==> src/rtl/exec_pkg.sv <==
// exec_pkg: shared constants for the execution core.
//   - XLEN / register-file geometry
//   - ALU opcode encodings (ALU_ADD .. ALU_PASSB; codes 11-31 yield 0)
//   - immediate format selects (IMM_I, IMM_S, IMM_B, IMM_U)
//   - bit positions inside the 4-bit status word (ST_Z, ST_N, ST_C, ST_V)
package exec_pkg;

    localparam int XLEN   = 32;
    localparam int NREGS  = 32;
    localparam int REG_AW = 5;

    localparam logic [4:0] ALU_ADD   = 5'd0;
    localparam logic [4:0] ALU_SUB   = 5'd1;
    localparam logic [4:0] ALU_AND   = 5'd2;
    localparam logic [4:0] ALU_OR    = 5'd3;
    localparam logic [4:0] ALU_XOR   = 5'd4;
    localparam logic [4:0] ALU_SLL   = 5'd5;
    localparam logic [4:0] ALU_SRL   = 5'd6;
    localparam logic [4:0] ALU_SRA   = 5'd7;
    localparam logic [4:0] ALU_SLT   = 5'd8;
    localparam logic [4:0] ALU_SLTU  = 5'd9;
    localparam logic [4:0] ALU_PASSB = 5'd10;

    localparam logic [1:0] IMM_I = 2'b00;
    localparam logic [1:0] IMM_S = 2'b01;
    localparam logic [1:0] IMM_B = 2'b10;
    localparam logic [1:0] IMM_U = 2'b11;

    localparam int ST_Z = 0;
    localparam int ST_N = 1;
    localparam int ST_C = 2;
    localparam int ST_V = 3;

endpackage

==> src/rtl/exec_if.sv <==
// exec_if: instruction/control/data bundle between the datapath controller
// and exec_core.
//   master (controller): drives instr, immsrc, regRW, ALUsrc, ALUop, dataIn;
//                        receives dataA, dataB, imm, aluOut, status.
//   slave  (exec_core):  the mirror image.
interface exec_if;
    import exec_pkg::*;

    logic [XLEN-1:0] instr;
    logic [1:0]      immsrc;
    logic            regRW;
    logic            ALUsrc;
    logic [4:0]      ALUop;
    logic [XLEN-1:0] dataIn;
    logic [XLEN-1:0] dataA;
    logic [XLEN-1:0] dataB;
    logic [XLEN-1:0] imm;
    logic [XLEN-1:0] aluOut;
    logic [3:0]      status;

    modport master (
        output instr, immsrc, regRW, ALUsrc, ALUop, dataIn,
        input  dataA, dataB, imm, aluOut, status
    );

    modport slave (
        input  instr, immsrc, regRW, ALUsrc, ALUop, dataIn,
        output dataA, dataB, imm, aluOut, status
    );

endinterface

==> src/rtl/exec_regfile.sv <==
// exec_regfile: 32 x 32 register file, one write port, two combinational
// read ports. x0 is hard-wired to zero; no write-through bypass, so a write
// is only visible after the clock edge.
//   clk, rst        : rising-edge clock, async active-high reset (clears all)
//   we/waddr/wdata  : write port, ignored for waddr==0 and while rst=1
//   ra/rdata_a      : read port A
//   rb/rdata_b      : read port B
// Optional: EXEC_TRACE_EN prints every committed write (simulation only).
module exec_regfile
    import exec_pkg::*;
(
    input  logic              clk,
    input  logic              rst,
    input  logic              we,
    input  logic [REG_AW-1:0] waddr,
    input  logic [XLEN-1:0]   wdata,
    input  logic [REG_AW-1:0] ra,
    input  logic [REG_AW-1:0] rb,
    output logic [XLEN-1:0]   rdata_a,
    output logic [XLEN-1:0]   rdata_b
);

    logic [XLEN-1:0] regs [NREGS];
    logic            wr_commit;

    assign wr_commit = we && (waddr != '0);

    // regs[0] is cleared on reset and never written; reads of x0 are also
    // forced to zero below so it never depends on storage.
    always_ff @(posedge clk or posedge rst) begin
        if (rst) begin
            for (int i = 0; i < NREGS; i++) regs[i] <= '0;
        end else if (wr_commit) begin
            regs[waddr] <= wdata;
        end
    end

    assign rdata_a = (ra == '0) ? '0 : regs[ra];
    assign rdata_b = (rb == '0) ? '0 : regs[rb];

`ifdef EXEC_TRACE_EN
    always_ff @(posedge clk) begin
        if (!rst && wr_commit)
            $display("x%0d <= 0x%08h", waddr, wdata);
    end
`endif

endmodule

==> src/rtl/exec_core.sv <==
// exec_core: execution core of the single-cycle RISC-V datapath.
// Register file + immediate generator + 32-bit ALU; everything is
// combinational except the register writes.
//   clk  : rising-edge clock
//   rst  : async active-high reset, clears the register file
//   bus  : exec_if.slave
//          in : instr (rd=[11:7], rs1=[19:15], rs2=[24:20]), immsrc, regRW,
//               ALUsrc (1: B=dataB, 0: B=imm), ALUop, dataIn
//          out: dataA, dataB, imm, aluOut, status {V,C,N,Z}
// Optional: EXEC_TRACE_EN (see exec_regfile) traces register writes.
module exec_core
    import exec_pkg::*;
(
    input  logic clk,
    input  logic rst,
    exec_if.slave bus
);

    logic [XLEN-1:0] ins;
    logic [XLEN-1:0] imm;
    logic [XLEN-1:0] a, b, rs1_data, rs2_data, res;
    logic [XLEN:0]   sum, diff;
    logic            c, v;
    logic [3:0]      st;
    logic [4:0]      shamt;
    logic            unused_opcode;

    assign ins = bus.instr;
    // opcode bits are decoded by the controller, not here
    assign unused_opcode = ^ins[6:0];

    exec_regfile u_rf (
        .clk     (clk),
        .rst     (rst),
        .we      (bus.regRW),
        .waddr   (ins[11:7]),
        .wdata   (bus.dataIn),
        .ra      (ins[19:15]),
        .rb      (ins[24:20]),
        .rdata_a (rs1_data),
        .rdata_b (rs2_data)
    );

    always_comb begin
        imm = '0;
        case (bus.immsrc)
            IMM_I:   imm = {{20{ins[31]}}, ins[31:20]};
            IMM_S:   imm = {{20{ins[31]}}, ins[31:25], ins[11:7]};
            IMM_B:   imm = {{19{ins[31]}}, ins[31], ins[7], ins[30:25], ins[11:8], 1'b0};
            IMM_U:   imm = {ins[31:12], 12'b0};
            default: imm = '0;
        endcase
    end

    assign a     = rs1_data;
    assign b     = bus.ALUsrc ? rs2_data : imm;
    assign shamt = b[4:0];

    // One 33-bit adder each way: bit 32 of sum is carry-out, bit 32 of diff
    // is the borrow, so C on SUB is its inverse (A >= B unsigned).
    assign sum  = {1'b0, a} + {1'b0, b};
    assign diff = {1'b0, a} - {1'b0, b};

    always_comb begin
        res = '0;
        c   = 1'b0;
        v   = 1'b0;
        case (bus.ALUop)
            ALU_ADD: begin
                res = sum[XLEN-1:0];
                c   = sum[XLEN];
                v   = (a[31] == b[31]) && (sum[31] != a[31]);
            end
            ALU_SUB: begin
                res = diff[XLEN-1:0];
                c   = ~diff[XLEN];
                v   = (a[31] != b[31]) && (diff[31] != a[31]);
            end
            ALU_AND:   res = a & b;
            ALU_OR:    res = a | b;
            ALU_XOR:   res = a ^ b;
            ALU_SLL:   res = a << shamt;
            ALU_SRL:   res = a >> shamt;
            ALU_SRA:   res = $unsigned($signed(a) >>> shamt);
            ALU_SLT:   res = {31'b0, $signed(a) < $signed(b)};
            ALU_SLTU:  res = {31'b0, a < b};
            ALU_PASSB: res = b;
            default:   res = '0;
        endcase
    end

    always_comb begin
        st       = '0;
        st[ST_Z] = (res == '0);
        st[ST_N] = res[31];
        st[ST_C] = c;
        st[ST_V] = v;
    end

    assign bus.dataA  = rs1_data;
    assign bus.dataB  = rs2_data;
    assign bus.imm    = imm;
    assign bus.aluOut = res;
    assign bus.status = st;

endmodule

==> src/flat_wrapper.sv <==
// flat-port wrapper written by rule: the top's interface ports become plain ports
module exec_core_flat import exec_pkg::*;
  (clk, rst, bus_instr, bus_immsrc, bus_regRW, bus_ALUsrc, bus_ALUop, bus_dataIn, bus_dataA, bus_dataB, bus_imm, bus_aluOut, bus_status);
  exec_if bus_i ();
  input  logic clk;
  input  logic rst;
  input wire logic [$bits(bus_i.instr)-1:0] bus_instr;
  input wire logic [$bits(bus_i.immsrc)-1:0] bus_immsrc;
  input wire logic [$bits(bus_i.regRW)-1:0] bus_regRW;
  input wire logic [$bits(bus_i.ALUsrc)-1:0] bus_ALUsrc;
  input wire logic [$bits(bus_i.ALUop)-1:0] bus_ALUop;
  input wire logic [$bits(bus_i.dataIn)-1:0] bus_dataIn;
  output wire logic [$bits(bus_i.dataA)-1:0] bus_dataA;
  output wire logic [$bits(bus_i.dataB)-1:0] bus_dataB;
  output wire logic [$bits(bus_i.imm)-1:0] bus_imm;
  output wire logic [$bits(bus_i.aluOut)-1:0] bus_aluOut;
  output wire logic [$bits(bus_i.status)-1:0] bus_status;
  assign bus_i.instr = bus_instr;
  assign bus_i.immsrc = bus_immsrc;
  assign bus_i.regRW = bus_regRW;
  assign bus_i.ALUsrc = bus_ALUsrc;
  assign bus_i.ALUop = bus_ALUop;
  assign bus_i.dataIn = bus_dataIn;
  assign bus_dataA = bus_i.dataA;
  assign bus_dataB = bus_i.dataB;
  assign bus_imm = bus_i.imm;
  assign bus_aluOut = bus_i.aluOut;
  assign bus_status = bus_i.status;
  exec_core u_core (.clk(clk), .rst(rst), .bus(bus_i));
endmodule
==> config.mk <==
export PLATFORM = ihp-sg13g2
export DESIGN_NAME = exec_core_flat
export DESIGN_NICKNAME = d
export VERILOG_FILES = /design/src/rtl/exec_pkg.sv /design/src/rtl/exec_if.sv /design/src/rtl/exec_regfile.sv /design/src/rtl/exec_core.sv /design/src/flat_wrapper.sv
export SDC_FILE = /design/constraint.sdc
export NUM_CORES = 2
export LEC_CHECK = 0
export ABC_AREA = 1
export BUFFER_PORTS_ARGS = -buffer_cell sg13g2_buf_2
export CELL_PAD_IN_SITES_DETAIL_PLACEMENT = 1
export CELL_PAD_IN_SITES_GLOBAL_PLACEMENT = 1
export CORE_MARGIN = 35
export CORE_UTILIZATION = 53
export CTS_CLUSTER_DIAMETER = 150
export DETAILED_ROUTE_END_ITERATION = 6
export PLACE_DENSITY = 0.95
export SLEW_MARGIN = 10
export SYNTH_ARGS = -nofsm -noshare
export SYNTH_HDL_FRONTEND = slang
export SYNTH_HIERARCHICAL = 1
export SYNTH_SLANG_ARGS = --single-unit
==> constraint.sdc <==
create_clock -name clk -period 33.1 [get_ports clk]
set_clock_uncertainty 0.1 [all_clocks]
set_input_delay 3.31 -clock clk [delete_from_list [all_inputs] [get_ports clk]]
set_output_delay 3.31 -clock clk [all_outputs]
set_load 0.05 [all_outputs]
**Yosys cells after proc, flatten, opt, wreduce, memory -nomap -nowiden**

Index checks and enable logic that the tools add are counted.

- Register bits: 1024
- Logic and storage cells: 93
- Output and inout bits: 132
- Bits of input ports: 75

- Shift-type cells: 3
- Equality and inequality tests: 17
- Add/sub/neg operators: 2
- Multiplexer cells: 16
- Magnitude comparators: 6
- Reductions and logical operators: 10
- Bitwise logic cells: 7

Operator list:

| cell | count |
|---|---|
| $bwmux 1024 | 1 |
| $pmux 32 s11 | 1 |
| $bmux 32 s5 | 2 |
| $mux 32 | 8 |
| $demux 32 s5 | 1 |
| $pmux 32 s4 | 1 |
| $lt 32x32->1 | 2 |
| $add 32x32->33 | 1 |
| $sub 32x32->33 | 1 |
| $and 32x32->32 | 1 |
| $logic_not 32->1 | 1 |
| $or 32x32->32 | 1 |
| $shl 32x5->32 | 1 |
| $shr 32x5->32 | 1 |
| $sshr 32x5->32 | 1 |
| $xor 32x32->32 | 1 |
| $eq 5x3->1 const B | 4 |
| $ge 6x6->1 const B | 3 |
| $not 5->6 | 3 |
| $eq 5x4->1 const B | 3 |
| $logic_not 5->1 | 3 |
| $eq 5x2->1 const B | 2 |
| $lt 6x1->1 const B | 1 |
| $eq 5x1->1 const B | 1 |
| other kinds (9) | 16 |

**Logic depth before layout (Yosys ltp)**

- Depth in word-level cells: 10
- Gate-level depth with buffers: 56

**Hierarchy**

Netlist, hierarchy kept.

Modules (own cells, without submodules):

| module | times used | seq. area each (um^2) | area an instance (um^2) | cells an instance |
|---|---|---|---|---|
| exec_regfile | 1 | 48596.9 | 107348.2 | 7792 |
| exec_core | 1 | 0.0 | 14464.9 | 1720 |

**Worst setup path before layout**

No wires, ideal clock.

- Path type: in2out
- Start: input bus_instr[22]
- End: output bus_status[0]
- Path buffers: 8
- Arrival: 7.351 ns
- Stages on the path: 44
- Slack: 22.339 ns
- Cells stage by stage: buf_8 > nor2_2 > buf_4 > buf_8 > buf_8 > buf_8 > a21oi_1 > nand3_1 > nand2_1 > nand2_1 > nand2_1 > nand2_1 > nand2b_1 > nand2_2 > buf_4 > buf_4 > buf_4 > nor2_1 > (+8 left out) > nor2_1 > nand3_1 > nor3_1 > nand2b_1 > nor3_1 > nor2b_1 > nand2_1 > nor2_1 > nand2_1 > nor2_1 > nand2_1 > nor2_1 > nor2b_1 > nand2_1 > nor2_1 > nor2b_1 > nand3_1 > nor2b_2

- Word-level cells in the longest chain between the ends: 9
- Elaborated cells on any way between the ends: 20
- Classes of those cells: 2 x add/sub; 2 x order compare; 3 x shift; 7 x mux; 4 x bitwise; 2 x reduce/logical

RTL lines:

| element | line | text |
|---|---|---|
| start, declared | flat_wrapper.sv:7 | `input wire logic [$bits(bus_i.instr)-1:0] bus_instr;` |
| $not 5->6 (implied by the code) | exec_regfile.sv:39 | `assign rdata_b = (rb == '0) ? '0 : regs[rb];` |
| $bmux 32 s5 | exec_regfile.sv:39 |  |
| $mux 32 (implied by the code) (2 in series) | exec_regfile.sv:39 |  |
| $mux 32 * | exec_regfile.sv:39 |  |
| net bus_dataB[0] | flat_wrapper.sv:14 | `output wire logic [$bits(bus_i.dataB)-1:0] bus_dataB;` |
| $mux 32 * | exec_core.sv:56 | `assign b = bus.ALUsrc ? rs2_data : imm;` |
| $sub 32x32->33 (tied with other cells) | exec_core.sv:62 | `assign diff = {1'b0, a} - {1'b0, b};` |
| $pmux 32 s11 * | exec_core.sv:68 | `case (bus.ALUop)` |
| net bus_aluOut[6] | flat_wrapper.sv:16 | `output wire logic [$bits(bus_i.aluOut)-1:0] bus_aluOut;` |
| $logic_not 32->1 * | exec_core.sv:94 | `st[ST_Z] = (res == '0);` |
| end, declared | flat_wrapper.sv:17 | `output wire logic [$bits(bus_i.status)-1:0] bus_status;` |

The timed path passes the listed nets; every way through them passes the cells marked *. The select of a mux whose other input is x is not followed.

**Worst setup path in the final report**

- Start: input bus_instr[20]
- End: output bus_status[0]

- Word-level cells in the longest chain between the ends: 9
- Elaborated cells on any way between the ends: 20
- Classes of those cells: 2 x add/sub; 2 x order compare; 3 x shift; 7 x mux; 4 x bitwise; 2 x reduce/logical

RTL lines:

| element | line |
|---|---|
| $not 5->6 (implied by the code) | exec_regfile.sv:39 |
| $bmux 32 s5 | exec_regfile.sv:39 |
| $mux 32 (implied by the code) (2 in series) | exec_regfile.sv:39 |
| $mux 32 | exec_regfile.sv:39 |
| $mux 32 * | exec_core.sv:56 |
| $sub 32x32->33 (tied with other cells) | exec_core.sv:62 |
| $pmux 32 s11 * | exec_core.sv:68 |
| $logic_not 32->1 * | exec_core.sv:94 |

Every way passes the cells marked *; elsewhere a longest branch is shown, timed or not. The select of a mux whose other input is x is not followed.

==> flow_summary.yaml <==
sta:
  tightest_slew_ns: 0.856
  relSlewSlack_pct: 65.9
  setup_viol: 0
  final-hold-violation-count: 0
  finalCriticalPeriod_ns: 13.39
  slew_violations: 0
  rsz0062_at_grt: "false"
  whs_ns: 0.189
  finalCritPeriodShare_pct: 40.5
  fmax_ghz: 0.0747
  fin_setup_tns_ns: 0
  drv_fanout: 1
die:
  coreArea_um2: 228000
  die_x_um: 549
  die_h_um: 549
  taps: 0
  die-area_um2: 302000
  rows: 126
  pin_count: 207
  initial_core_util_pct: 53.4
placement:
  place_area_um2: 122000
  dp_hpwl_mm: 329
  portBuffers: 199
  gp_congestion: 0.613
synthesis:
  synthTopCellsByArea: "dfrbpq_1 (40%), nand2_1 (16%), o21ai_1 (11%)"
  ys_seq_area_share_pct: 39.9
  ys_types: 36
  ys_seq_elements: 992
  yosysWarnings: 5
  syn_nets: 9587
  avgSynthCellArea_um2: 12.8
  netlist_instances: 9512
  yosys.area.top_type: "dfrbpq_1"
  netlist.area_leader.share_pct: 39.9
  synth.cell_area_um2: 122000
global_routing:
  grt_start_max_net_pins: 17
  antenna_found_initial: 1
  grt_overflow_total: 0
  grt_usage_pct: 19.7
  grt_pass1_vias: 76800
  grt_pass1_wl_mm: 681
setup_path:
  worst_path_most_repeated_cell: "nand2_1"
  cpMaxStageDelayCell: "nand2_1"
  startpoint_type: "input port"
  critPathMaxFanout: 8
  worstReg2RegEnd: "u_core/u_rf/regs[276]"
  end_kind: "primary output"
  path_class: "input port to primary output"
  required_ns: 29.69
  reg2reg_depth: 2
  slowest_delay_ns: 0.49
  reg2reg_from: "u_core/u_rf/regs[276]"
  crit_arrival_ns: 9.98
  r2r_slack_ns: 32.34
clocking:
  htreeDepth: 5
  post_cts_resized: 0
  cts_setup_buffers: 0
  ctsHoldBuffers: 0
  cts_tree: "done"
  clock-sinks: 992
  cts-root-buf: "buf_16"
  clk_path_buf_depth: 4
  clk_latency_ns: 0.42
  clkTransAtPathRegs_ns: 0.02
  cts_buffers: 174
routing:
  wl_mm: 482
  wire_per_inst_um: 46.8
  drc: 0
  metal4_length_mm: 88.4
  vias: 82900
  drt-metal2-wl_mm: 190
  wl_metal3_mm: 195
  dr.pass1.iters: 5
  ant_nets: 0
  via_per_inst: 8.06
  drt_iter0_markers: 10700
power:
  ir_worst_vdd_mv: 1.41
  cellPowerDensity_nw_per_um2: 30.3
  p_leak_nw: 5530
hold_path:
  whs_endpoint: "u_core/u_rf/regs[29]"
  min_from: "u_core/u_rf/regs[29]"
  hold_depth: 2
  holdCritPathClass: "register to register"
final_layout:
  drive_gt1_share_pct: 4.72
  top_register: "u_core/u_rf/regs"
  reg_top3: "u_core/u_rf/regs x992"
  area_growth_pct: 6.60
  final_area_um2: 130000
  seq_area_um2: 48600
  multi_input_area_um2: 58700
  nFillCells: 16600
  fin_nets: 10400
  largest_reg_flops: 992
outcome:
  violations: "max-fanout violations"
  status: "complete, but fails checks"
flow_run:
  maxCapViolCount: 0
-- worst max path at each step --
| stage | startpoint | end | slack (ns) | depth (start not counted) |
|---|---|---|---|---|
| 6_report | bus_instr[20] | bus_status[0] | 19.71 | 45 |
| 4_1_cts | bus_instr[20] | bus_status[0] | 19.86 | 45 |
| 2_1_floorplan | rst | u_core/u_rf/regs[0] | 12.87 | 1 |
| 3_3_place_gp | bus_instr[20] | bus_status[0] | 20.14 | 45 |
| 3_5_place_dp | bus_instr[20] | bus_status[0] | 19.98 | 45 |
| 5_1_grt | bus_instr[20] | bus_status[0] | 19.44 | 45 |
-- placed cells by master, fill, tap and decap left out, types with 3 or more instances in the layout --
| master | instances |
|---|---|
| nand2_1 | 2745 |
| o21ai_1 | 1529 |
| buf_1 | 1231 |
| dfrbpq_1 | 992 |
| a21oi_1 | 780 |
| nand3_1 | 714 |
| inv_1 | 659 |
| nor2_1 | 497 |
| nor2b_1 | 204 |
| buf_2 | 199 |
| buf_16 | 178 |
| nand2b_1 | 135 |
| a22oi_1 | 102 |
| nor3_1 | 71 |
| nand2_2 | 70 |
| a21o_1 | 30 |
| a221oi_1 | 28 |
| and2_1 | 19 |
| nand4_1 | 19 |
| inv_2 | 13 |
| mux2_1 | 13 |
| nand3b_1 | 11 |
| nor4_1 | 10 |
| nor2_2 | 9 |
| xnor2_1 | 9 |
| nor3_2 | 7 |
| a21oi_2 | 4 |
| and3_1 | 3 |
-- cells in the mapped netlist (all sizes together) --
| library cell | instances |
|---|---|
| nor2b | 205 |
| nand3 | 714 |
| and2 | 19 |
| a21o | 30 |
| nor4 | 10 |
| o21ai | 1529 |
| nand4 | 19 |
| xor2 | 2 |
| mux2 | 13 |
| and3 | 3 |
| a22oi | 102 |
| inv | 673 |
| nor3 | 78 |
| nor2 | 506 |
| nand2b | 137 |
| nand2 | 2815 |
| nand3b | 11 |
| a221oi | 28 |
| dfrbpq | 992 |
| xnor2 | 9 |
| or2 | 1 |
| buf | 832 |
| a21oi | 784 |
-- critical path, delay by kind of cell --
family	cells	cell delay [ns]
AND/OR/NAND/NOR	32	3.92
AO/OA/AOI/OAI	2	0.32
buffers and inverters	11	2.37
-- metal layers --
metal | GRT usage [%] | vias up | part of all wire (%)
Metal2 | 44.3 | 39400 | 39
Metal5 | 0.655 | - | 1.7
Metal1 | - | 33400 | -
Metal4 | 6.88 | 599 | 18
Metal3 | 28.9 | 9485 | 41
-- through the flow --
| step | power (mW) | setup WS (ns) | cells | util (%) |
|---|---|---|---|---|
| 6_report | 3.94 | 19.71 | 10300 | 56.9 |
| 5_1_grt | 4.01 | 19.44 | 10300 | 56.9 |
| 4_1_cts | 3.87 | 19.86 | 10300 | 56.9 |
| 3_5_place_dp | 2.63 | 19.98 | 10100 | 53.4 |
| 3_3_place_gp | 2.57 | 20.14 | 10100 | 53.4 |
| 2_1_floorplan | 2.53 | 12.87 | 9512 | - |
-- cell families after synthesis --
kind of cell           Yosys count  synth area share [%]
AND/OR/NAND/NOR               4518                  29.1
AO/OA/AOI/OAI                 2473                  18.8
buffers and inverters         1505                  11.9
flip-flops                     992                  39.9
multiplexers                    13                 0.194
XOR/XNOR                        11                 0.131
-- power breakdown --
group	internal [mW]	switching, mW
Combinational	0.191	0.482
Clock	0.784	0.435
Sequential	1.91	0.129
-- final cells by class --
cell class,count,share of cell area (%)
Clock inverter,2,0.00978
Multi-Input combinational cell,7015,45.2
Clock buffer,178,6.22
Antenna cell,2,0.00838
Sequential cell,992,37.4
Inverter,673,2.86
Timing Repair Buffer,1430,8.27
Power figures use the tool's default switching activity.
